`config.mk`:
```
export PLATFORM = asap7
export DESIGN_NAME = time_set_ctrl
export DESIGN_NICKNAME = d
export VERILOG_FILES = /design/src/rtl/time_set_ctrl.sv
export SDC_FILE = /design/constraint.sdc
export NUM_CORES = 1
export LEC_CHECK = 0
export BUFFER_PORTS_ARGS = -buffer_cell BUFx2_ASAP7_75t_R
export CAP_MARGIN = 0
export CORE_MARGIN = 1.5
export CORE_UTILIZATION = 33
export CORNER = BC
export CTS_CLUSTER_SIZE = 14
export DETAILED_ROUTE_END_ITERATION = 12
export GPL_ROUTABILITY_DRIVEN = 0
export GPL_TIMING_DRIVEN = 0
export PLACE_DENSITY = 0.51
export SETUP_SLACK_MARGIN = 10.0
export SLEW_MARGIN = 5
export SYNTH_ARGS = -nofsm -noshare
export SYNTH_HDL_FRONTEND = slang
export SYNTH_SLANG_ARGS = --single-unit
```
`constraint.sdc`:
```
# times in ps, capacitances in fF
create_clock -name clk -period 450 [get_ports clk]
set_clock_uncertainty 15 [all_clocks]
set_input_delay 45 -clock clk [delete_from_list [all_inputs] [get_ports clk]]
set_output_delay 45 -clock clk [all_outputs]
set_load 10 [all_outputs]
```
`src/rtl/time_set_ctrl.sv`:
```
// ---------------------------------------------------------------------------
// time_set_ctrl
//
// Purpose:
//   Push-button time-setting front end for a six-digit BCD time-of-day
//   counter. Three raw buttons are synchronized and debounced into one-cycle
//   press pulses. A mode press captures the running time into edit
//   registers. Further mode presses step through the hour, minute and second
//   fields. Up/down presses edit the selected field. The final mode press
//   writes the edited time back with a one-cycle load strobe. A per-digit
//   blank mask lets the display multiplexer blink the field being edited.
//
// Ports:
//   clk            system clock, all state updates on its rising edge
//   rst            synchronous active-high reset
//   btn_mode       raw asynchronous mode button, active-high
//   btn_up         raw asynchronous increment button, active-high
//   btn_down       raw asynchronous decrement button, active-high
//   cur_*          running time from the counter (BCD digits)
//   ld_*           edited time (BCD digits); the counter only takes it
//                  when load is high
//   load           one-cycle strobe that commits ld_* to the counter
//   set_active     high while a field is being edited
//   digit_blank    per-digit blank request, bit5=hr_tens ... bit0=sec_ones
// ---------------------------------------------------------------------------
module time_set_ctrl #(
  parameter int DEB_CYCLES = 1000000,
  parameter int BLINK_DIV  = 25000000
) (
  input  logic       clk,
  input  logic       rst,
  input  logic       btn_mode,
  input  logic       btn_up,
  input  logic       btn_down,
  input  logic [1:0] cur_hr_tens,
  input  logic [3:0] cur_hr_ones,
  input  logic [2:0] cur_min_tens,
  input  logic [3:0] cur_min_ones,
  input  logic [2:0] cur_sec_tens,
  input  logic [3:0] cur_sec_ones,
  output logic [1:0] ld_hr_tens,
  output logic [3:0] ld_hr_ones,
  output logic [2:0] ld_min_tens,
  output logic [3:0] ld_min_ones,
  output logic [2:0] ld_sec_tens,
  output logic [3:0] ld_sec_ones,
  output logic       load,
  output logic       set_active,
  output logic [5:0] digit_blank
);

  localparam int DEB_W = $clog2(DEB_CYCLES + 1);
  localparam int BLK_W = $clog2(BLINK_DIV + 1);
  localparam logic [DEB_W-1:0] DEB_LAST = DEB_W'(DEB_CYCLES - 1);
  localparam logic [BLK_W-1:0] BLK_LAST = BLK_W'(BLINK_DIV - 1);

  typedef enum logic [2:0] {
    RUN,
    SET_HR,
    SET_MIN,
    SET_SEC,
    COMMIT
  } state_t;

  // Button bit order used throughout: 0 = mode, 1 = up, 2 = down.
  logic [2:0]       btnRaw;
  logic [2:0]       sync1_q;
  logic [2:0]       sync2_q;
  logic [2:0]       level_q;
  logic [2:0]       levelPrev_q;
  logic [2:0]       press_q;
  logic [DEB_W-1:0] debCnt_q [3];

  logic       modeEv;
  logic       upEv;
  logic       downEv;
  logic       stepEv;
  logic       edited;

  state_t     state_q, state_d;
  logic [1:0] hrTens_q, hrTens_d;
  logic [3:0] hrOnes_q, hrOnes_d;
  logic [2:0] minTens_q, minTens_d;
  logic [3:0] minOnes_q, minOnes_d;
  logic [2:0] secTens_q, secTens_d;
  logic [3:0] secOnes_q, secOnes_d;

  logic [BLK_W-1:0] blinkCnt_q, blinkCnt_d;
  logic             blinkPhase_q, blinkPhase_d;

  logic       load_q, load_d;
  logic       setActive_q, setActive_d;
  logic [5:0] digitBlank_q, digitBlank_d;

  assign btnRaw = {btn_down, btn_up, btn_mode};

  // Hours step, treating the BCD pair as one value in 00..23. A pair that
  // is not a legal hour (e.g. captured from a corrupted counter) snaps to 00
  // on the first edit so the user always starts from a sane value.
  function automatic logic [5:0] hrStep(input logic [1:0] tens,
                                        input logic [3:0] ones,
                                        input logic       up);
    logic [5:0] r;
    logic       valid;
    valid = ((tens < 2'd2) && (ones <= 4'd9)) ||
            ((tens == 2'd2) && (ones <= 4'd3));
    if (!valid) begin
      r = 6'h00;
    end else if (up) begin
      if ((tens == 2'd2) && (ones == 4'd3)) r = 6'h00;
      else if (ones == 4'd9)                r = {tens + 2'd1, 4'd0};
      else                                  r = {tens, ones + 4'd1};
    end else begin
      if ((tens == 2'd0) && (ones == 4'd0)) r = 6'h23;
      else if (ones == 4'd0)                r = {tens - 2'd1, 4'd9};
      else                                  r = {tens, ones - 4'd1};
    end
    return r;
  endfunction

  // Minutes/seconds step over 00..59 with the same snap-to-00 rule for
  // illegal captured pairs.
  function automatic logic [6:0] msStep(input logic [2:0] tens,
                                        input logic [3:0] ones,
                                        input logic       up);
    logic [6:0] r;
    logic       valid;
    valid = (tens <= 3'd5) && (ones <= 4'd9);
    if (!valid) begin
      r = 7'h00;
    end else if (up) begin
      if ((tens == 3'd5) && (ones == 4'd9)) r = 7'h00;
      else if (ones == 4'd9)                r = {tens + 3'd1, 4'd0};
      else                                  r = {tens, ones + 4'd1};
    end else begin
      if ((tens == 3'd0) && (ones == 4'd0)) r = 7'h59;
      else if (ones == 4'd0)                r = {tens - 3'd1, 4'd9};
      else                                  r = {tens, ones - 4'd1};
    end
    return r;
  endfunction

  // Input path: 2-FF synchronizer, then a stability counter per button.
  // The debounced level only flips after DEB_CYCLES consecutive synchronized
  // samples disagree with it; any agreeing sample restarts the count. The
  // press pulse is taken from a delayed copy of the level, which fixes the
  // raw-edge-to-pulse latency at DEB_CYCLES+3 cycles.
  always_ff @(posedge clk) begin
    if (rst) begin
      sync1_q     <= '0;
      sync2_q     <= '0;
      level_q     <= '0;
      levelPrev_q <= '0;
      press_q     <= '0;
      for (int i = 0; i < 3; i++) begin
        debCnt_q[i] <= '0;
      end
    end else begin
      sync1_q     <= btnRaw;
      sync2_q     <= sync1_q;
      levelPrev_q <= level_q;
      press_q     <= level_q & ~levelPrev_q;
      for (int i = 0; i < 3; i++) begin
        if (sync2_q[i] == level_q[i]) begin
          debCnt_q[i] <= '0;
        end else if (debCnt_q[i] == DEB_LAST) begin
          level_q[i]  <= sync2_q[i];
          debCnt_q[i] <= '0;
        end else begin
          debCnt_q[i] <= debCnt_q[i] + DEB_W'(1);
        end
      end
    end
  end

  // Event decode: mode always wins; simultaneous up and down cancel.
  assign modeEv = press_q[0];
  assign upEv   = press_q[1] & ~press_q[2];
  assign downEv = press_q[2] & ~press_q[1];
  assign stepEv = upEv | downEv;

  // Next-state logic for the editing FSM, the edit registers, the blink
  // timer and the registered outputs. Outputs are derived from the next
  // state so they change on the same edge as the state itself.
  always_comb begin
    state_d      = state_q;
    hrTens_d     = hrTens_q;
    hrOnes_d     = hrOnes_q;
    minTens_d    = minTens_q;
    minOnes_d    = minOnes_q;
    secTens_d    = secTens_q;
    secOnes_d    = secOnes_q;
    edited       = 1'b0;
    blinkCnt_d   = blinkCnt_q;
    blinkPhase_d = blinkPhase_q;
    load_d       = 1'b0;
    setActive_d  = 1'b0;
    digitBlank_d = 6'b000000;

    case (state_q)
      RUN: begin
        if (modeEv) begin
          state_d   = SET_HR;
          hrTens_d  = cur_hr_tens;
          hrOnes_d  = cur_hr_ones;
          minTens_d = cur_min_tens;
          minOnes_d = cur_min_ones;
          secTens_d = cur_sec_tens;
          secOnes_d = cur_sec_ones;
        end
      end
      SET_HR: begin
        if (modeEv) begin
          state_d = SET_MIN;
        end else if (stepEv) begin
          {hrTens_d, hrOnes_d} = hrStep(hrTens_q, hrOnes_q, upEv);
          edited = 1'b1;
        end
      end
      SET_MIN: begin
        if (modeEv) begin
          state_d = SET_SEC;
        end else if (stepEv) begin
          {minTens_d, minOnes_d} = msStep(minTens_q, minOnes_q, upEv);
          edited = 1'b1;
        end
      end
      SET_SEC: begin
        if (modeEv) begin
          state_d = COMMIT;
        end else if (stepEv) begin
          {secTens_d, secOnes_d} = msStep(secTens_q, secOnes_q, upEv);
          edited = 1'b1;
        end
      end
      COMMIT: begin
        state_d = RUN;
      end
      default: begin
        state_d = RUN;
      end
    endcase

    // Restart the blink on any state change or edit so the new value is
    // shown immediately rather than possibly landing in a blanked phase.
    if ((state_d != state_q) || edited) begin
      blinkCnt_d   = '0;
      blinkPhase_d = 1'b0;
    end else if (blinkCnt_q == BLK_LAST) begin
      blinkCnt_d   = '0;
      blinkPhase_d = ~blinkPhase_q;
    end else begin
      blinkCnt_d   = blinkCnt_q + BLK_W'(1);
    end

    load_d = (state_d == COMMIT);

    case (state_d)
      SET_HR: begin
        setActive_d  = 1'b1;
        digitBlank_d = {blinkPhase_d, blinkPhase_d, 4'b0000};
      end
      SET_MIN: begin
        setActive_d  = 1'b1;
        digitBlank_d = {2'b00, blinkPhase_d, blinkPhase_d, 2'b00};
      end
      SET_SEC: begin
        setActive_d  = 1'b1;
        digitBlank_d = {4'b0000, blinkPhase_d, blinkPhase_d};
      end
      default: begin
        setActive_d  = 1'b0;
        digitBlank_d = 6'b000000;
      end
    endcase
  end

  // State, edit registers, blink timer and output registers. Reset throws
  // away any edit in progress without ever raising load.
  always_ff @(posedge clk) begin
    if (rst) begin
      state_q      <= RUN;
      hrTens_q     <= '0;
      hrOnes_q     <= '0;
      minTens_q    <= '0;
      minOnes_q    <= '0;
      secTens_q    <= '0;
      secOnes_q    <= '0;
      blinkCnt_q   <= '0;
      blinkPhase_q <= 1'b0;
      load_q       <= 1'b0;
      setActive_q  <= 1'b0;
      digitBlank_q <= '0;
    end else begin
      state_q      <= state_d;
      hrTens_q     <= hrTens_d;
      hrOnes_q     <= hrOnes_d;
      minTens_q    <= minTens_d;
      minOnes_q    <= minOnes_d;
      secTens_q    <= secTens_d;
      secOnes_q    <= secOnes_d;
      blinkCnt_q   <= blinkCnt_d;
      blinkPhase_q <= blinkPhase_d;
      load_q       <= load_d;
      setActive_q  <= setActive_d;
      digitBlank_q <= digitBlank_d;
    end
  end

  assign ld_hr_tens  = hrTens_q;
  assign ld_hr_ones  = hrOnes_q;
  assign ld_min_tens = minTens_q;
  assign ld_min_ones = minOnes_q;
  assign ld_sec_tens = secTens_q;
  assign ld_sec_ones = secOnes_q;
  assign load        = load_q;
  assign set_active  = setActive_q;
  assign digit_blank = digitBlank_q;

endmodule

```
==> metrics.txt, run 1 <==
Worst Tran Pin Value=71.4 ps; dominant register cell in the synthesized netlist=DFFHQNx1_ASAP7_75t_R; drt drc=0; area delta synth->final=16.7%; share of final-layout standard cells stronger than drive strength 1=35.8%; cell area after technology mapping=92.9 um2; share of Yosys cell area claimed by the top area cell type=40.2%; pwr dens=9520 mW/mm2; top post-synthesis cells by count=DFFHQNx1_ASAP7_75t_R, NAND2x1_ASAP7_75t_R, AND3x1_ASAP7_75t_R, INVx1_ASAP7_75t_R, OR3x1_ASAP7_75t_R; number of global-route vias before repair=6081; register area share after synthesis=40.2%; pin count of the biggest net entering global routing=17; Core Rows=61; crit path time final=between 200 and 300 ps; number of warnings issued by yosys=1; total overflow reported by the global router=0; cell with the most instances after synthesis=DFFHQNx1_ASAP7_75t_R; latest clock arrival within the worst-skew pair=64 ps; final-layout setup total negative slack=0 ps; biggest area consumer among synthesized cells=DFFHQNx1_ASAP7_75t_R; switching share of total power=around a fifth; detailed-route wire length per cell=about 1.8 um; max-capacitance violation count=0; Final #Nets=838; clock tree from TritonCTS=done; wire length of the first global-routing pass=2.80 mm; final count of pins violating max slew=0; Psw=0.207 mW; first-pass detailed-route iteration total=4; count of pins on the block boundary=53; Hold/Removal Path Class=input pin to register; Die Area=391 um2; internal power summed over all cells=0.826 mW; number of antenna repair diodes=0; clock slew at reported path FFs=13 ps; Placed Area=roughly 100 um2; 1st-iter DRT viols=approximately 160; Port Buf Inserts=52; CORE AREA=approximately 280 um2; unrepaired setup endpoints after global routing=false; gate count after technology mapping=722; number of storage elements in the synthesis netlist=128; final worst-path cycle share=61.5%; total via count in the routed design=6544; highest fanout seen on the critical path=7; worst hold path depth=3; normalized max-slew margin=77.7%; chip height=19.8 um; post-layout worst setup margin=173 ps; per-instance average area after synthesis=around 0.13 um2; Bufs on Longest Clock Path=2; leakage power=approximately 72 nW; effective utilization at floorplan=between 30% and 40%; category of the most critical setup path=register to register; cts hold-fix bufs=14; Cell variety after synth=33; final cell area excluding filler cells=about 110 um2; number of failing setup endpoints in the final timing report=0; final-layout fill cell count=roughly 1300; TritonCTS Buffers=17; Post-synth ARST share=0%; deepest level of the CTS H-tree=4; Detailed Place HPWL=1.27 mm; cells taking the most area after synthesis=DFFHQNx1_ASAP7_75t_R, NAND2x1_ASAP7_75t_R, AND3x1_ASAP7_75t_R; CP Data Required Time=489 ps; Clock Sink Count=approximately 130; largest voltage drop on the vdd net=3000 uV; arrival time worst endpoint=316 ps; kind of start point of the critical path=register; buffers inserted during post-CTS setup optimization=0; per-cell via count in the routed design=6.90; share of the core filled with cells=between 30% and 40%; area of the multi-input gates=about 50 um2; horizontal extent of the die=19.8 um; total wire length=1.74 mm; Sequential Area=37.3 um2; critical path capture point type=register; outcome=finished clean; Detail Route Antenna Nets=0; All-Layer GR Usage=under 10%; Root Driver=BUFx4_ASAP7_75t_R; clock share of power=between 50% and 60%; highest attainable clock frequency=around 3600 MHz; Comb power frac=2.1%; worst r2r path cells=7; Post-Synthesis Net Count=747; fraction of power consumed by sequential logic=42.0%; final hold violation count=0; post-place setup slack=170 ps; post-cts resize count=0
-- power by group through the flow --
stage | clock network (mW) | registers (mW) | logic (mW)
5_1_grt | 0.599 | 0.433 | 0.0232
3_3_place_gp | 0 | 0.447 | 0.0183
2_1_floorplan | 0 | 0.447 | 0.0112
6_report | 0.577 | 0.434 | 0.0219
4_1_cts | 0.584 | 0.434 | 0.0211
3_5_place_dp | 0 | 0.447 | 0.0184
-- worst max-delay path, stage by stage (launching register included) --
cell and delay [ps]:
DFFHQNx1_ASAP7_75t_R 49, OR5x1_ASAP7_75t_R 41, OR5x1_ASAP7_75t_R 35, BUFx3_ASAP7_75t_R 18, OR4x2_ASAP7_75t_R 40, OR3x1_ASAP7_75t_R 27, XOR2x2_ASAP7_75t_R 26, AND2x2_ASAP7_75t_R 14
-- final cells by class --
type,instances,share of cell area [%]
Buffer,43,2.92
Clock buffer,27,5.50
Clock inverter,5,0.672
Inverter,56,2.26
Multi-Input combinational cell,495,46.1
Sequential cell,128,34.4
Tap cell,122,3.28
Timing Repair Buffer,72,4.84
-- cell families (layout without fill, tap and decap cells) --
logic type / after synthesis / in the layout / synth area share, %
xor+xnor: 32 / 32 / 5.54
flops: 128 / 128 / 40.2
simple gates: 350 / 350 / 34.8
buf+inv: 99 / 203 / 6.04
compound gates: 113 / 113 / 13.4
-- layout by cell type (no fill, tap or decap), types with 5 or more instances in the layout --
| cell | instances |
|---|---|
| DFFHQNx1_ASAP7_75t_R | 128 |
| BUFx2_ASAP7_75t_R | 115 |
| NAND2x1_ASAP7_75t_R | 80 |
| AND3x1_ASAP7_75t_R | 77 |
| INVx1_ASAP7_75t_R | 56 |
| OR3x1_ASAP7_75t_R | 44 |
| AND2x2_ASAP7_75t_R | 39 |
| OA211x2_ASAP7_75t_R | 30 |
| AO21x1_ASAP7_75t_R | 29 |
| OR2x2_ASAP7_75t_R | 25 |
| XOR2x2_ASAP7_75t_R | 22 |
| OAI21x1_ASAP7_75t_R | 21 |
| NOR2x1_ASAP7_75t_R | 19 |
| AND4x1_ASAP7_75t_R | 17 |
| BUFx10_ASAP7_75t_R | 16 |
| OA21x2_ASAP7_75t_R | 14 |
| OR4x1_ASAP7_75t_R | 13 |
| AND5x1_ASAP7_75t_R | 11 |
| OR5x1_ASAP7_75t_R | 10 |
| XNOR2x2_ASAP7_75t_R | 9 |
| AO221x1_ASAP7_75t_R | 9 |
| AO32x1_ASAP7_75t_R | 6 |
| NOR3x1_ASAP7_75t_R | 5 |
-- state kept, by name, indices dropped and copies added (netlist names) --
name          cells
debCnt_q         60
sync2_q           3
blinkPhase_q      1
ld_min_ones       4
state_q           3
press_q           3
ld_hr_ones        4
ld_sec_ones       4
levelPrev_q       3
ld_hr_tens        2
digit_blank       3
ld_sec_tens       3
ld_min_tens       3
set_active        1
level_q           3
blinkCnt_q       25
sync1_q           3
-- worst paths after layout --
check	startpoint	endpoint	slack [ps]
worst max-delay path	debCnt_q[2][0]	debCnt_q[2][19]	173
worst min-delay path	cur_min_tens[2]	ld_min_tens[2]	3
worst max register to register	debCnt_q[2][0]	debCnt_q[2][19]	173
worst min register to register	sync1_q[1]	sync2_q[1]	17
-- layer usage --
metal	up-vias	GRT usage [%]	routed length (um)
M1	2697	-	-
M2	3536	12.2	740
M3	264	10.9	855
M4	47	1.55	97
M5	0	1.45	45
M6	0	0	0
M7	-	0	0
-- through the flow --
| step | power (mW) | hold WS (ps) | instances |
|---|---|---|---|
| detailed placement | 0.466 | 18.1 | 896 |
| global placement | 0.466 | 18.3 | 896 |
| floorplan | 0.458 | 17.8 | 722 |
| CTS | 1.04 | 0.281 | 942 |
| global route | 1.06 | 0.0146 | 948 |
| finish | 1.03 | 2.56 | 948 |
(Power assumes the default switching activity.)
==> run 2: changes to the inputs <==
- ABC_AREA: default -> 1
- PLACE_DENSITY: 0.51 -> 0.52
- clock period: 450 -> 240 ps (I/O delays scaled with it)
==> metrics.txt, run 2 <==
Detail Route Antenna Nets=0; TritonCTS Buffers=17; clock tree from TritonCTS=done; count of pins on the block boundary=53; detailed-route wire length per cell=1.63 um; per-cell via count in the routed design=6.07; highest fanout seen on the critical path=10; first-pass detailed-route iteration total=4; Die Area=462 um2; outcome=finished clean; Hold/Removal Path Class=input pin to register; All-Layer GR Usage=5.49%; final worst-path cycle share=92.3%; most heavily used metal layer in global routing=M2; dominant register cell in the synthesized netlist=DFFHQNx1_ASAP7_75t_R; effective utilization at floorplan=~33%; commonest non-fill, non-tap cell in the layout=BUFx2_ASAP7_75t_R; chip height=between 20 and 25 um; number of warnings issued by yosys=1; latest clock arrival within the worst-skew pair=63 ps; arrival time worst endpoint=258 ps; pin count of the biggest net entering global routing=17; deepest level of the CTS H-tree=4; post-place setup slack=2.56 ps; Worst Tran Pin Value=53.6 ps; CP Data Required Time=around 280 ps; final-layout setup total negative slack=0 ps; crit path time final=221 ps; CORE AREA=339 um2; global-route M2 utilization=around an eighth; cells taking the most area after synthesis=DFFHQNx1_ASAP7_75t_R, NOR2x1_ASAP7_75t_R, NAND2x1_ASAP7_75t_R; 1st-iter DRT viols=83; highest attainable clock frequency=4520 MHz; cell area after technology mapping=~110 um2; M4 Use GR=1.47%; leakage power=87.0 nW; clock slew at reported path FFs=between 10 and 15 ps; Final #Nets=around 1100; Bufs on Longest Clock Path=2; share of Yosys cell area claimed by the top area cell type=between 30% and 40%; gate count after technology mapping=933; Detailed Place HPWL=1.55 mm; highest-count cells in the layout ignoring fill and taps=BUFx2_ASAP7_75t_R, INVx1_ASAP7_75t_R, NOR2x1_ASAP7_75t_R, NAND2x1_ASAP7_75t_R, DFFHQNx1_ASAP7_75t_R; number of storage elements in the synthesis netlist=128; number of failing setup endpoints in the final timing report=0; horizontal extent of the die=21.5 um; Cell variety after synth=35; total overflow reported by the global router=0; number of global-route vias before repair=7336; register area share after synthesis=33.1%; register name with the most flops=debCnt_q; Post-synth ARST share=0%; pwr dens=15200 mW/mm2; Clock Sink Count=128; M3 layer usage reported by global route=11.2%; unrepaired setup endpoints after global routing=false; kind of start point of the critical path=register; normalized max-slew margin=83.2%; top post-synthesis cells by count=INVx1_ASAP7_75t_R, NOR2x1_ASAP7_75t_R, DFFHQNx1_ASAP7_75t_R, NAND2x1_ASAP7_75t_R, AND2x2_ASAP7_75t_R; final hold violation count=0; biggest regs=debCnt_q (60), blinkCnt_q (25); largest voltage drop on the vdd net=between 6000 and 7000 uV; Post-Synthesis Net Count=between 900 and 1000; biggest area consumer among synthesized cells=DFFHQNx1_ASAP7_75t_R; category of the most critical setup path=register to register; total via count in the routed design=7558; per-instance average area after synthesis=0.121 um2; Core Rows=68; share of the core filled with cells=between 30% and 40%; Root Driver=BUFx4_ASAP7_75t_R; Port Buf Inserts=around 50; number of antenna repair diodes=0; post-layout worst setup margin=18.6 ps; wire length of the first global-routing pass=approximately 3.3 mm; area delta synth->final=19.3%; number of flip-flops under the largest register name=60; drt drc=0; share of final-layout standard cells stronger than drive strength 1=around a third; cell with the most instances after synthesis=INVx1_ASAP7_75t_R; critical path capture point type=register; total wire length=2.03 mm; max-capacitance violation count=0; final count of pins violating max slew=0
-- run 2: final cells by class --
cell class,instances,area [um2]
clock inverter,5,0.452
inverter,141,6.39
tap,136,3.97
clock buffer,27,6.52
fill,1729,204
timing repair buffer,143,10.7
multi-input combinational,645,67.5
buffer,20,1.74
sequential,128,37.4
-- run 2: power by group --
| part | internal, mW | switching [mW] | total, mW |
|---|---|---|---|
| clock | 0.795 | 0.368 | 1.16 |
| sequential | 0.809 | 0.00357 | 0.813 |
| combinational | 0.0426 | 0.0335 | 0.0761 |
| total | 1.65 | 0.405 | 2.05 |
-- run 2: per-stage QoR --
step / cell area [um2] / power, mW / cells / hold WS [ps]
after CTS: 133 / 2.07 / 1230 / 0.370
final: 135 / 2.05 / 1245 / 3.62
after detailed placement: 121 / 0.887 / 1120 / 18.1
after floorplan: 113 / 0.873 / 933 / 11.2
after global placement: 121 / 0.887 / 1120 / 18.1
after global routing: 135 / 2.10 / 1245 / 1.85
-- run 2: metal layers --
layer	share of wire, %	vias to the layer above	wire (um)
M3	49	156	991
M5	2.3	0	47
M1	-	3293	-
M7	0	-	0
M4	3.4	47	70
M2	45	4062	919
M6	0	0	0
-- run 2: repair_timing --
item,4_1_cts,5_1_grt
setup buffers,2,14
hold endpoints to repair,39,0
gates cloned,0,1
hold buffers,76,0
pin swaps,2,7
gates resized for setup,1,4
setup endpoints to repair,7,41
-- run 2: kinds of logic (layout without fill, tap and decap cells) --
kind of cell / after synthesis / in the layout / share of synthesized area, %
flip-flops: 128 / 128 / 33.1
AO/OA/AOI/OAI: 155 / 155 / 15.3
buffers and inverters: 161 / 336 / 7.18
AND/OR/NAND/NOR: 472 / 473 / 42.1
XOR/XNOR: 17 / 17 / 2.42
-- run 2: path summary, 6_finish.rpt --
| kind | from | end | slack [ps] | depth (start not counted) |
|---|---|---|---|---|
| max reg2reg | state_q[2] | ld_sec_tens[1] | 19 | 9 |
| min | cur_hr_tens[1] | ld_hr_tens[1] | 4 | 7 |
| max | state_q[2] | ld_sec_tens[1] | 19 | 9 |
| min reg2reg | sync1_q[2] | sync2_q[2] | 16 | 1 |
-- run 2: critical path: stages (launching register included) --
cell	delay (ps)
DFFHQNx2_ASAP7_75t_R	53
NAND3x1_ASAP7_75t_R	21
BUFx3_ASAP7_75t_R	26
NOR2x2_ASAP7_75t_R	14
NOR2x1_ASAP7_75t_R	19
NAND2x2_ASAP7_75t_R	14
BUFx3_ASAP7_75t_R	17
NOR3x1_ASAP7_75t_R	9
NAND2x1_ASAP7_75t_R	9
AOI21x1_ASAP7_75t_R	9
==> run 3: changes to the inputs <==
- PLACE_DENSITY: 0.52 -> default
==> metrics.txt, run 3 (synthesis gave the netlist of run 2 again) <==
outcome=finished clean; Clock Sink Count=128; number of global-route vias before repair=7319; M2 layer wirelength in the final routing=830 um; horizontal extent of the die=21.5 um; Hold/Removal Path Class=input pin to register; All-Layer GR Usage=under 10%; register name with the most flops=debCnt_q; Core Rows=68; leakage power=85.1 nW; commonest non-fill, non-tap cell in the layout=BUFx2_ASAP7_75t_R; M4 Wirelength=approximately 82 um; Die Area=462 um2; Worst Path Buf+Inv=2; most heavily used metal layer in global routing=M2; largest voltage drop on the vdd net=5310 uV; Psw=0.431 mW; final hold violation count=0; biggest regs=debCnt_q (60), blinkCnt_q (25); pin count of the biggest net entering global routing=17; highest-count cells in the layout ignoring fill and taps=BUFx2_ASAP7_75t_R, NAND2x1_ASAP7_75t_R, INVx1_ASAP7_75t_R; final-layout fill cell count=about 1700; total wire length=approximately 2 mm; fraction of power consumed by sequential logic=46.6%; Detail Route Antenna Nets=0; area delta synth->final=18.4%; number of failing setup endpoints in the final timing report=0; count of pins on the block boundary=53; M4 Use GR=1.68%; crit path time final=222 ps; Bufs on Longest Clock Path=2; clock slew at reported path FFs=13 ps; global-route M2 utilization=about an eighth; WL M3=1.01 mm; wire length of the first global-routing pass=3.26 mm; detailed-route wire length per cell=around 1.6 um; 1st-iter DRT viols=154; number of antenna repair diodes=0; final-layout setup total negative slack=0 ps; drt drc=0; unrepaired setup endpoints after global routing=false; normalized max-slew margin=82.6%; total overflow reported by the global router=0; category of the most critical setup path=register to register; M3 layer usage reported by global route=11.2%; highest attainable clock frequency=4510 MHz; CP delay by family, top=simple AND/OR/NAND/NOR gates; kind of start point of the critical path=register; Detailed Place HPWL=1.50 mm; Root Driver=BUFx4_ASAP7_75t_R; final worst-path cycle share=92.4%; max-capacitance violation count=0; Port Buf Inserts=51; clock share of power=between 40 and 50%; final-layout worst hold slack=3.25 ps; internal power summed over all cells=1.31 mW; TritonCTS Buffers=17; pwr dens=13100 mW/mm2; arrival time worst endpoint=~260 ps; share of final-layout standard cells stronger than drive strength 1=33.8%; effective utilization at floorplan=around a third; Crit path largest cell delay=48 ps; per-cell via count in the routed design=approximately 6.1; chip height=21.5 um; worst-path cell chain=NOR2x2 > NAND3x2 > NOR2x2 > NAND2x2 > INVx2 > AOI21x1 > BUFx6f > AND3x2; clock tree from TritonCTS=done; critical path capture point type=register; share of the core filled with cells=~39%; final count of pins violating max slew=0; CORE AREA=around 340 um2; total via count in the routed design=7622; highest fanout seen on the critical path=10; deepest level of the CTS H-tree=4; Final #Nets=~1100; switching share of total power=roughly a quarter; Comb power frac=4.4%; CP Data Required Time=roughly 280 ps; Max stage delay cell, worst path=DFFHQNx1_ASAP7_75t_R; critical path's most frequent cell=NOR2x2_ASAP7_75t_R; first-pass detailed-route iteration total=3; number of flip-flops under the largest register name=60; Worst Tran Pin Value=55.6 ps; latest clock arrival within the worst-skew pair=64 ps
==> run 3: per-layer routing <==
metal	vias to the layer above	part of all wire [%]
M1	3298	-
M2	4082	42
M3	190	51
M4	50	4.1
M5	2	2.8
M6	0	0
M7	-	0
==> run 3: worst paths after layout <==
| path | from | end | slack [ps] | cells past startpoint |
|---|---|---|---|---|
| min reg2reg | sync1_q[1] | sync2_q[1] | 17 | 1 |
| min | cur_sec_tens[1] | ld_sec_tens[1] | 3 | 7 |
| max reg2reg | blinkCnt_q[0] | blinkCnt_q[4] | 18 | 8 |
| max | blinkCnt_q[0] | blinkCnt_q[4] | 18 | 8 |
==> run 3: through the flow <==
step / std cells / instance area, um2 / power (mW) / worst slack (ps)
6_report: 1247 / 134 / 1.74 / 18.3
2_1_floorplan: 933 / 113 / 0.873 / 16.0
3_5_place_dp: 1120 / 121 / 0.887 / 3.92
4_1_cts: 1231 / 132 / 1.76 / 10.4
3_3_place_gp: 1120 / 121 / 0.887 / 4.04
5_1_grt: 1247 / 134 / 1.79 / 10.1
==> run 3: tightest hold or removal path: cells and delay by family <==
family	cells	cell delay, ps
simple gates	3	27
buf+inv	3	35
compound gates	1	7
==> run 3: what timing repair did <==
item                       CTS  global route
setup buffers                3            15
cloned                       0             1
resized for setup            2             6
setup endpoints to repair   21            40
pin swaps                    1             8
hold endpoints to repair    39             0
hold buffers                77             0
==> run 3: final cells by class <==
type                    count  area [um2]  area share, %
flip-flops and latches    128        37.4           28.0
plain buffers              20        1.76           1.32
multi-input cells         645        67.7           50.6
clock inverters            13        1.91           1.43
inverters                 141        6.40           4.79
well taps                 136        3.97           2.97
clock buffers              18        3.60           2.69
repair buffers            146        11.0           8.20
==> run 3: power groups by stage <==
stage | clock [mW] | combinational (mW) | sequential, mW
3_3_place_gp | 0 | 0.0489 | 0.838
2_1_floorplan | 0 | 0.0350 | 0.838
6_report | 0.856 | 0.0766 | 0.812
4_1_cts | 0.872 | 0.0751 | 0.812
5_1_grt | 0.897 | 0.0803 | 0.811
3_5_place_dp | 0 | 0.0489 | 0.838
